<file path="src/rtl/pp_shift_accumulator.sv">
// Bit-serial shift-accumulator that turns AND-array partial products into a signed dot product.
// Optional ReLU early termination is enabled with the EARLY_TERM_EN macro.
module pp_shift_accumulator #(
  parameter int N     = 32,
  parameter int A     = 16,
  parameter int W     = 8,
  parameter int ACC_W = A + $clog2(N) + W,
  localparam int SW   = A + $clog2(N)
) (
  input  logic                    clk,
  input  logic                    rst_n,
  input  logic [N*A-1:0]          pp_data_i,
  input  logic                    pp_valid_i,
  output logic                    pp_ready_o,
  input  logic [SW-1:0]           act_sum_i,
  output logic signed [ACC_W-1:0] res_data_o,
  output logic                    res_valid_o,
  input  logic                    res_ready_i,
  output logic                    res_early_o
);

  localparam int KW = $clog2(W + 1);

  typedef enum logic [1:0] {
    IDLE,
    ACCUM,
    DONE,
    SKIP
  } state_e;

  state_e                    state_q;
  logic [KW-1:0]             k_q;
  logic signed [ACC_W-1:0]   acc_q;
  logic signed [ACC_W-1:0]   res_q;
  logic                      ready_q;
  logic                      valid_q;
  logic                      early_q;

  logic [SW-1:0]             s;
  logic signed [ACC_W-1:0]   s_ext;
  logic signed [ACC_W-1:0]   acc_d;
  logic [KW-1:0]             k_d;
  logic                      fire;
  logic                      last;
  logic                      early_hit;

  always_comb begin
    s = '0;
    for (int i = 0; i < N; i++) begin
      s = s + SW'(pp_data_i[i*A +: A]);
    end
  end

  assign s_ext = $signed({{(ACC_W-SW){1'b0}}, s});
  assign fire  = pp_valid_i & ready_q;

  // The sign beat carries weight -2^(W-1), so it seeds the accumulator negated.
  assign acc_d = (state_q == IDLE) ? -s_ext : (acc_q <<< 1) + s_ext;
  assign k_d   = (state_q == IDLE) ? KW'(1) : k_q + KW'(1);
  assign last  = (k_d == KW'(W));

`ifdef EARLY_TERM_EN
  logic [SW-1:0]           asum_q;
  logic [SW-1:0]           asum_d;
  logic signed [ACC_W-1:0] bound;

  assign asum_d    = (state_q == IDLE) ? act_sum_i : asum_q;
  assign bound     = acc_d + $signed({{(ACC_W-SW){1'b0}}, asum_d});
  assign early_hit = !last && (bound[ACC_W-1] || (bound == '0));

  always_ff @(posedge clk or negedge rst_n) begin
    if (!rst_n) begin
      asum_q <= '0;
    end else if (fire && state_q == IDLE) begin
      asum_q <= act_sum_i;
    end
  end
`else
  logic unused_act_sum;

  assign unused_act_sum = ^act_sum_i;
  assign early_hit      = 1'b0;
`endif

  always_ff @(posedge clk or negedge rst_n) begin
    if (!rst_n) begin
      state_q <= IDLE;
      k_q     <= '0;
      acc_q   <= '0;
      res_q   <= '0;
      ready_q <= 1'b0;
      valid_q <= 1'b0;
      early_q <= 1'b0;
    end else begin
      unique case (state_q)
        IDLE, ACCUM: begin
          ready_q <= 1'b1;
          if (fire) begin
            acc_q <= acc_d;
            k_q   <= k_d;
            if (last || early_hit) begin
              state_q <= DONE;
              ready_q <= 1'b0;
              valid_q <= 1'b1;
              res_q   <= early_hit ? '0 : acc_d;
              early_q <= early_hit;
            end else begin
              state_q <= ACCUM;
            end
          end
        end
        DONE: begin
          if (res_ready_i) begin
            valid_q <= 1'b0;
            res_q   <= '0;
            early_q <= 1'b0;
            ready_q <= 1'b1;
            if (k_q == KW'(W)) begin
              state_q <= IDLE;
              k_q     <= '0;
            end else begin
              state_q <= SKIP;
            end
          end
        end
        SKIP: begin
          ready_q <= 1'b1;
          // Outstanding beats are swallowed so the next sign beat lines up.
          if (fire) begin
            if (k_q + KW'(1) == KW'(W)) begin
              state_q <= IDLE;
              k_q     <= '0;
            end else begin
              k_q <= k_q + KW'(1);
            end
          end
        end
        default: state_q <= IDLE;
      endcase
    end
  end

  assign pp_ready_o  = ready_q;
  assign res_valid_o = valid_q;
  assign res_data_o  = res_q;
  assign res_early_o = early_q;

endmodule
</file>
<file path="config.mk">
export PLATFORM = ihp-sg13g2
export DESIGN_NAME = pp_shift_accumulator
export DESIGN_NICKNAME = d
export VERILOG_FILES = /design/src/rtl/pp_shift_accumulator.sv
export SDC_FILE = /design/constraint.sdc
export NUM_CORES = 1
export LEC_CHECK = 0
export ABC_CLOCK_PERIOD_IN_PS = 14000
export BUFFER_PORTS_ARGS = -buffer_cell sg13g2_buf_2
export CAP_MARGIN = 20
export CORE_MARGIN = 20
export CORE_UTILIZATION = 55
export DETAILED_ROUTE_END_ITERATION = 10
export PLACE_DENSITY = 0.84
export SLEW_MARGIN = 15
export SYNTH_ARGS = -nofsm -noshare
export SYNTH_HDL_FRONTEND = slang
export SYNTH_SLANG_ARGS = --single-unit
</file>
<file path="constraint.sdc">
create_clock -name clk -period 14 [get_ports clk]
set_input_delay 2.1 -clock clk [delete_from_list [all_inputs] [get_ports clk]]
set_output_delay 2.1 -clock clk [all_outputs]
set_load 0.005 [all_outputs]
</file>
==> results of run 1 <==
area by class of cell:
| type | instances | share of cell area, % |
|---|---|---|
| Inverter | 73 | 0.8591 |
| Clock inverter | 15 | 0.1757 |
| Tie cell | 1 | 0.01562 |
| Clock buffer | 17 | 1.660 |
| Timing Repair Buffer | 583 | 11.24 |
| Multi-Input combinational cell | 3461 | 79.20 |
| Sequential cell | 65 | 6.854 |
metrics by stage:
stage          hold slack [ns]  cell area, µm²
5_1_grt                 0.2971           46460
3_3_place_gp            0.2749           45610
2_1_floorplan           0.2730           42880
3_5_place_dp            0.2788           45610
4_1_cts                 0.2861           46460
6_report                0.2818           46460
final timing paths:
path | from | cells after the start | endpoint
min in group asynchronous | rst_n | 1 | k_q[2]
setup reg to reg | acc_q[0] | 21 | res_data_o[27]
hold reg to reg | res_data_o[1] | 2 | res_data_o[1]
setup / recovery | pp_data_i[256] | 33 | res_data_o[27]
hold / removal | res_data_o[1] | 2 | res_data_o[1]
max in group asynchronous | rst_n | 4 | acc_q[17]
cells by family after synthesis:
family / synth area share, %
AO/OA/AOI/OAI: 24.71
XOR/XNOR: 28.58
buffers and inverters: 6.738
flip-flops: 7.427
multiplexers: 0.5079
other: 0.01693
AND/OR/NAND/NOR: 32.02
worst max-delay path, delay by kind of cell:
kind / cells / cell delay (ns)
AO/OA/AOI/OAI: 16 / 3.35
multiplexers: 1 / 0.25
XOR/XNOR: 2 / 0.35
buffers and inverters: 1 / 0.08
AND/OR/NAND/NOR: 13 / 2.16
state kept, by name, summed over array words and instances, names as in the netlist:
register and flops:
res_data_o 29, acc_q 28, k_q 4, state_q 2, pp_ready_o 1, res_valid_o 1
synthesized netlist by cell type (all sizes together):
cell type  instances  area (µm²)
nor2             377        2747
nand4             88       958.0
mux2              12       217.7
nor3              60       573.4
nor2b             31       281.2
a21o             189        2402
nand2            406        2950
buf              324        2489
nand3b            14       177.8
a21oi            305        2783
nand3            124        1125
a221oi            26       377.4
nand2b            77       704.0
or2               85       771.1
a22oi            116        1258
inv               73       399.2
xor2             166        2410
or4                9       130.6
tielo              1       7.258
dfrbpq            65        3184
xnor2            678        9841
nor4              20       239.5
and4              50       725.8
o21ai            416        3774
or3               68       863.7
and3              48       609.6
and2              96       870.9
layer usage:
layer / wire [µm] / part of all wire, %
Metal4: 3789 / 3.9
Metal3: 41920 / 43
Metal2: 52060 / 53
Metal5: 49 / 0.050
==> flow_summary_export.csv, run 1 <==
group,metric,value,unit
drt,drt_first_pass_iters,5,
sta,clock_skew,0.004540,ns
clock_network,clock_tree.root_cell,"buf_16",
critical_path,cp-end-kind,"flip-flop",
final_layout,layout_common_cells,"xnor2_1, buf_2, o21ai_1",
min_path,hold_class,"reg2reg",
sta,rsz0062_at_grt,"false",
synth,ys_seq_area_share,7.427,%
synth,postSynthAreaPerCell,10.93,µm²
drt,drtAntennaViolNets,0,
clock_network,clkSinkCount,65,
sta,clock.fmax,122.0,MHz
clock_network,tritoncts,"built",
drt,postRouteWirelength,97820,µm
critical_path,cpMaxStageDelayCell,"nand4_1",
critical_path,crit_required,14.09,ns
sta,min_period_over_period,58.53,%
global_route,grtUsagemetal2,29.97,%
placement,hpwlAfterDp,87080,µm
global_route,grt_max_degree,17,
final_layout,regArea,3184,µm²
sta,period_needed,8.194,ns
global_route,first_global_vias,24592,
final_layout,nets,4739,
placement,place_inst,4183,
global_route,grt.busiest_layer,"Metal2",
floorplanning,fp-row-count,73,
critical_path,rrSetupSlack,10.31,ns
critical_path,path_max_fanout,8,
final_layout,fin_cells,4215,
drt,via_per_inst,6.250,
floorplanning,die-area,101900,µm²
drt,num_vias,26345,
clock_network,cts_buffers,17,
final_layout,final_common_cell,"xnor2_1",
drt,wl_per_cell,23.21,µm
sta,drv_fanout,1,
run_status,violations,"max-fanout violations",
synth,synth_area,42880,µm²
floorplanning,dieHeight,319.2,µm
sta,setup-violations-final,0,
flow_run,drv_cap,0,
clock_network,ctsResizeCount,0,
final_layout,multi_input_area,36800,µm²
sta,worst_pin_slew,0.4100,ns
clock_network,max-clock-path-buffers,2,
final_layout,final_util,60.38,%
clock_network,clock_latency,0.21,ns
placement,io_buffers,546,
sta,slew_violations,0,
critical_path,crit_type,"in2reg",
final_layout,antenna_cells,0,
final_layout,layout-drive-gt1-share,13.78,%
run_status,status,"complete, but fails checks",
global_route,grt.total_usage,11.93,%
sta,layout_setup_ws,5.806,ns
sta,slew_headroom,83.65,%
drt,remaining_drc_errors,0,
sta,tns,0,ns
final_layout,fill_cells,4543,
placement,gp_congestion,0.6202,
floorplanning,start_util,55.72,%
drt,drt_iter0_markers,1450,
sta,hold_violations,0,
synth,ys_types,39,
critical_path,cp-start-kind,"input port",
final_layout,synthToLayoutAreaGrowth,8.362,%
synth,ys_warn_count,1,
global_route,antenna_found_initial,0,
global_route,grt_use_metal4,0.1170,%
clock_network,clk_pin_slew,0.02,ns
floorplanning,io_pins,569,
floorplanning,die_x,319.2,µm
critical_path,arrival,8.29,ns
clock_network,cts_hold_buf,0,
critical_path,cp_slowest_stage_delay,0.34,ns
synth,ys_ff_latch,65,
synth,synth_fp_nets,4461,
floorplanning,core_area,76950,µm²
clock_network,post-cts-setup-buffers,0,
floorplanning,taps,0,
global_route,metal3_usage,18.77,%
synth,syn_inst,3924,
global_route,grt_pass1_wl,150600,µm
critical_path,cpMostUsedCell,"o21ai_1",
global_route,grt_overflow,0,
clock_network,cts_max_level,4,
placement,place_ws,5.684,ns
Power of run 1 is left out: the tool's default activity adds up to more than one toggle a clock period on the data nets, which glitch-free logic cannot reach.
==> run 2, diff against run 1 <==
--- a/config.mk
+++ b/config.mk
@@ -5,13 +5,13 @@
 export SDC_FILE = /design/constraint.sdc
 export NUM_CORES = 1
 export LEC_CHECK = 0
-export ABC_CLOCK_PERIOD_IN_PS = 14000
+export ABC_CLOCK_PERIOD_IN_PS = 7200
 export BUFFER_PORTS_ARGS = -buffer_cell sg13g2_buf_2
 export CAP_MARGIN = 20
 export CORE_MARGIN = 20
-export CORE_UTILIZATION = 55
+export CORE_UTILIZATION = 54
 export DETAILED_ROUTE_END_ITERATION = 10
-export PLACE_DENSITY = 0.84
+export PLACE_DENSITY = 0.86
 export SLEW_MARGIN = 15
 export SYNTH_ARGS = -nofsm -noshare
 export SYNTH_HDL_FRONTEND = slang
==> constraint.sdc (replaced) <==
create_clock -name clk -period 7.2 [get_ports clk]
set_input_delay 1.08 -clock clk [delete_from_list [all_inputs] [get_ports clk]]
set_output_delay 1.08 -clock clk [all_outputs]
set_load 0.005 [all_outputs]
==> run 2 against run 1 <==
  * The flow still finishes with violations (max-fanout violations)
  * Clock skew up 0.0062 ns
  * Sequential share of layout area is essentially flat
  * Final area about the same
  * Via count is 0.15% lower
  * Die area rose by 1.6%
  * Worst setup slack worse by 5.3 ns
  * Flip-flop and latch count stayed put
  * Critical path depth up 1
  * Cell count hardly changed
  * Register-to-register slack worse by 6.6 ns
  * Critical path type unchanged
  * Critical endpoint is now acc_q[27]
==> flow_summary_export.csv, run 2 (same netlist as run 1, synthesis figures left out) <==
group,metric,value,unit
sta,setup-violations-final,0,
clock_network,post-cts-setup-buffers,0,
final_layout,antenna_cells,0,
critical_path,path_max_fanout,7,
sta,worst_pin_slew,0.4461,ns
placement,place_ws,0.2606,ns
placement,place_inst,4185,
critical_path,rrSetupSlack,3.74,ns
placement,hpwlAfterDp,87300,µm
sta,slew_headroom,82.21,%
final_layout,largest_reg_flops,29,
drt,drt_iter0_markers,1272,
drt,drt_first_pass_iters,5,
critical_path,cp_slowest_stage_delay,0.34,ns
final_layout,final_common_cell,"xnor2_1",
global_route,grt_max_degree,17,
drt,via_per_inst,6.235,
sta,clock.fmax,149.9,MHz
floorplanning,fp-row-count,73,
flow_run,drv_cap,0,
final_layout,fill_cells,4407,
clock_network,cts_buffers,17,
placement,gp_congestion,0.6294,
drt,postRouteWirelength,98030,µm
sta,slew_violations,0,
sta,hold_violations,0,
placement,io_buffers,546,
sta,min_period_over_period,92.63,%
critical_path,crit_required,7.29,ns
final_layout,fin_cells,4219,
global_route,grt.total_usage,11.63,%
sta,rsz0062_at_grt,"false",
clock_network,tritoncts,"built",
global_route,antenna_found_initial,0,
critical_path,cpMaxStageDelayCell,"a221oi_1",
floorplanning,core_area,77620,µm²
floorplanning,taps,0,
clock_network,clkSinkCount,65,
final_layout,nets,4743,
sta,clock_skew,0.01075,ns
critical_path,crit_type,"in2reg",
clock_network,clk_pin_slew,0.02,ns
drt,wl_per_cell,23.24,µm
global_route,grt_pass1_wl,148000,µm
floorplanning,io_pins,569,
final_layout,layout-drive-gt1-share,13.79,%
floorplanning,dieHeight,321.8,µm
critical_path,arrival,6.76,ns
floorplanning,die_x,321.8,µm
critical_path,cp-start-kind,"input port",
floorplanning,die-area,103500,µm²
clock_network,clock_tree.root_cell,"buf_16",
clock_network,cts_max_level,4,
clock_network,cts_hold_buf,0,
global_route,grt_overflow,0,
drt,remaining_drc_errors,0,
final_layout,synthToLayoutAreaGrowth,8.446,%
critical_path,cp-end-kind,"flip-flop",
run_status,status,"complete, but fails checks",
run_status,violations,"max-fanout violations",
sta,tns,0,ns
sta,drv_fanout,1,
clock_network,ctsResizeCount,0,
final_layout,multi_input_area,36800,µm²
global_route,first_global_vias,24309,
final_layout,layout_common_cells,"xnor2_1, buf_2, o21ai_1",
drt,drtAntennaViolNets,0,
floorplanning,start_util,55.24,%
min_path,hold_class,"reg2reg",
clock_network,max-clock-path-buffers,2,
clock_network,clock_latency,0.21,ns
drt,num_vias,26306,
final_layout,regArea,3184,µm²
sta,layout_setup_ws,0.5308,ns
sta,period_needed,6.669,ns
## run 2: final cells by class
class / count / share of cell area (%)
multi-input combinational: 3461 / 79.14
timing repair buffer: 587 / 11.31
sequential: 65 / 6.848
clock buffer: 17 / 1.658
inverter: 73 / 0.8585
clock inverter: 15 / 0.1756
tie: 1 / 0.01561
## run 2: final timing paths
kind,cells after the start,from,end
worst max-delay path,34,pp_data_i[208],acc_q[27]
worst min-delay path,2,res_data_o[7],res_data_o[7]
worst max register to register,22,acc_q[0],acc_q[27]
worst min register to register,2,res_data_o[7],res_data_o[7]
max in group asynchronous,5,rst_n,res_data_o[8]
min in group asynchronous,1,rst_n,k_q[0]
## run 2: layer usage
layer   wire (µm)  global-route usage (%)  up-vias
Metal1          -                       -    13938
Metal2      51540                   28.71    11707
Metal3      43060                   18.76      655
Metal4       3363                 0.04130        6
Metal5         66                       0        -
## run 2: critical path: cells and delay by family
| family | cells | cell delay (ns) |
|---|---|---|
| AND/OR/NAND/NOR | 10 | 1.74 |
| AO/OA/AOI/OAI | 16 | 2.59 |
| XOR/XNOR | 5 | 0.91 |
| buffers and inverters | 2 | 0.19 |
| multiplexers | 1 | 0.25 |
## run 2: metrics by stage
stage	area [µm²]	hold WS, ns	utilization [%]
2_1_floorplan	42880	0.2730	-
3_3_place_gp	45620	0.2767	58.78
3_5_place_dp	45620	0.2796	58.78
4_1_cts	46480	0.2867	59.88
5_1_grt	46500	0.2960	59.91
6_report	46500	0.2860	59.91
Power of run 2 is left out for the same reason.
==> run 3, diff against run 2 <==
--- a/config.mk
+++ b/config.mk
@@ -8,8 +8,10 @@
 export ABC_CLOCK_PERIOD_IN_PS = 7200
 export BUFFER_PORTS_ARGS = -buffer_cell sg13g2_buf_2
 export CAP_MARGIN = 20
+export CELL_PAD_IN_SITES_DETAIL_PLACEMENT = 1
+export CELL_PAD_IN_SITES_GLOBAL_PLACEMENT = 1
 export CORE_MARGIN = 20
-export CORE_UTILIZATION = 54
+export CORE_UTILIZATION = 39
 export DETAILED_ROUTE_END_ITERATION = 10
 export PLACE_DENSITY = 0.86
 export SLEW_MARGIN = 15
==> run 3 against run 2 <==
  * The flow still finishes with violations (max-fanout violations)
  * Sequential share of layout area hardly changed
  * Routed wire length grew 16%
  * Die area increased by 33%
  * Maximum frequency up 1.7%
  * Register-to-register slack improved by 0.18 ns
==> flow_summary_export.csv, run 3 (same netlist as run 1, synthesis figures left out) <==
group,metric,value,unit
critical_path,rrSetupSlack,3.92,ns
critical_path,cp-start-kind,"input port",
sta,min_period_over_period,91.09,%
placement,hpwlAfterDp,102300,µm
sta,rsz0062_at_grt,"false",
clock_network,clk_pin_slew,0.02,ns
sta,slew_headroom,79.02,%
final_layout,layout-drive-gt1-share,13.81,%
critical_path,path_depth,35,
drt,remaining_drc_errors,0,
global_route,grt_overflow,0,
critical_path,cp-end-kind,"flip-flop",
clock_network,max-clock-path-buffers,2,
drt,num_vias,26233,
final_layout,layout_common_cells,"xnor2_1, buf_2, o21ai_1",
global_route,antenna_found_initial,0,
floorplanning,start_util,39.37,%
critical_path,r2r_end,"acc_q[27]",
clock_network,tritoncts,"built",
final_layout,largest_reg_flops,29,
critical_path,path_max_fanout,7,
sta,tns,0,ns
sta,drv_fanout,1,
drt,drt_first_pass_iters,5,
global_route,grt_pass1_wl,174000,µm
clock_network,cts_buffers,17,
sta,worst_pin_slew,0.5259,ns
critical_path,cp.buffers_inverters,3,
floorplanning,taps,0,
sta,period_needed,6.558,ns
critical_path,rr_worst_depth,22,
placement,io_buffers,546,
drt,drtAntennaViolNets,0,
flow_run,drv_cap,0,
critical_path,cpMostUsedCell,"o21ai_1",
placement,gp_congestion,0.6061,
global_route,grt_max_degree,17,
drt,postRouteWirelength,113800,µm
critical_path,cpMaxStageDelayCell,"xnor2_1",
floorplanning,die-area,138100,µm²
clock_network,clock_latency,0.22,ns
final_layout,nets,4747,
global_route,grt.total_usage,10.31,%
final_layout,fill_cells,8663,
critical_path,cp_slowest_stage_delay,0.30,ns
final_layout,antenna_cells,0,
sta,hold_violations,0,
floorplanning,dieHeight,371.6,µm
sta,clock_skew,0.01191,ns
sta,whs,0.2868,ns
critical_path,crit_family,"simple AND/OR/NAND/NOR gates",
final_layout,design_area,46550,µm²
final_layout,final_common_cell,"xnor2_1",
floorplanning,fp-row-count,87,
drt,drt_iter0_markers,1190,
critical_path,crit_required,7.29,ns
sta,clock.fmax,152.5,MHz
critical_path,crit_type,"in2reg",
run_status,violations,"max-fanout violations",
clock_network,ctsResizeCount,0,
clock_network,clock_tree.root_cell,"buf_16",
critical_path,endpoint,"acc_q[27]",
floorplanning,core_area,108900,µm²
clock_network,clkSinkCount,65,
clock_network,cts_hold_buf,0,
critical_path,timing.rr.start,"acc_q[0]",
sta,setup-violations-final,0,
run_status,status,"complete, but fails checks",
floorplanning,die_x,371.6,µm
drt,via_per_inst,6.212,
drt,wl_per_cell,26.96,µm
final_layout,synthToLayoutAreaGrowth,8.574,%
clock_network,cts_max_level,4,
min_path,hold_class,"reg2reg",
critical_path,crit_start,"pp_data_i[208]",
sta,slew_violations,0,
critical_path,arrival,6.65,ns
global_route,first_global_vias,26786,
floorplanning,io_pins,569,
placement,place_area,45640,µm²
## run 3: changes by cell type in the layout (fill, tap and decap cells not counted)
| cell | change |
|---|---|
| buf_8 | +2 |
| buf_4 | -1 |
| buf_1 | +3 |
## run 3: routing by layer
| layer | share of wire, % | GRT usage (%) | wire, µm | vias up |
|---|---|---|---|---|
| Metal5 | 0.011 | 0 | 12 | - |
| Metal4 | 2.7 | 0.1929 | 3118 | 2 |
| Metal3 | 44 | 16.46 | 49730 | 466 |
| Metal2 | 54 | 25.49 | 60980 | 11805 |
| Metal1 | - | - | - | 13960 |
## run 3: how the worst min path moves through the flow
stage,startpoint,end,slack (ns),cells after the start
global placement,res_data_o[7],res_data_o[7],0.28,2
detailed placement,res_data_o[15],res_data_o[15],0.28,2
CTS,res_data_o[16],res_data_o[16],0.29,2
global route,res_data_o[16],res_data_o[16],0.30,2
floorplan,acc_q[0],acc_q[0],0.27,2
finish,res_data_o[16],res_data_o[16],0.29,2
## run 3: repair_timing
action | 4_1_cts | 5_1_grt
endpoints found under the hold margin | 0 | 0
setup endpoints to repair | 0 | 19
setup buffers | 0 | 3
## run 3: worst reg2reg max path, stage by stage, from the launching register on
cell	delay, ns
dfrbpq_1	0.19
and2_1	0.13
a21oi_1	0.08
nor2_1	0.13
a21o_1	0.15
a22oi_1	0.07
nor2_1	0.11
o21ai_1	0.12
a21oi_1	0.15
a21o_2	0.15
a22oi_1	0.09
a221oi_1	0.28
o21ai_1	0.18
a22oi_1	0.15
o21ai_1	0.11
a22oi_1	0.12
o21ai_1	0.12
a21oi_2	0.09
a22oi_1	0.08
buf_1	0.17
nor4_2	0.18
xor2_1	0.18
a21o_1	0.13
## run 3: stage by stage
step,cells,setup slack (ns),util [%]
2_1_floorplan,3924,1.256,-
5_1_grt,4223,0.02199,42.74
4_1_cts,4220,0.4978,42.69
6_report,4223,0.6415,42.74
3_5_place_dp,4188,0.2994,41.91
3_3_place_gp,4188,0.4326,41.91
## run 3: area by class of cell
class	instances	area (µm²)	share of cell area [%]
clock buffers	17	771.1	1.656
clock inverters	15	81.65	0.1754
inverters	73	399.2	0.8575
multi-input cells	3461	36800	79.04
flip-flops and latches	65	3184	6.840
tie cells	1	7.258	0.01559
repair buffers	591	5313	11.41
Power of run 3 is left out for the same reason.
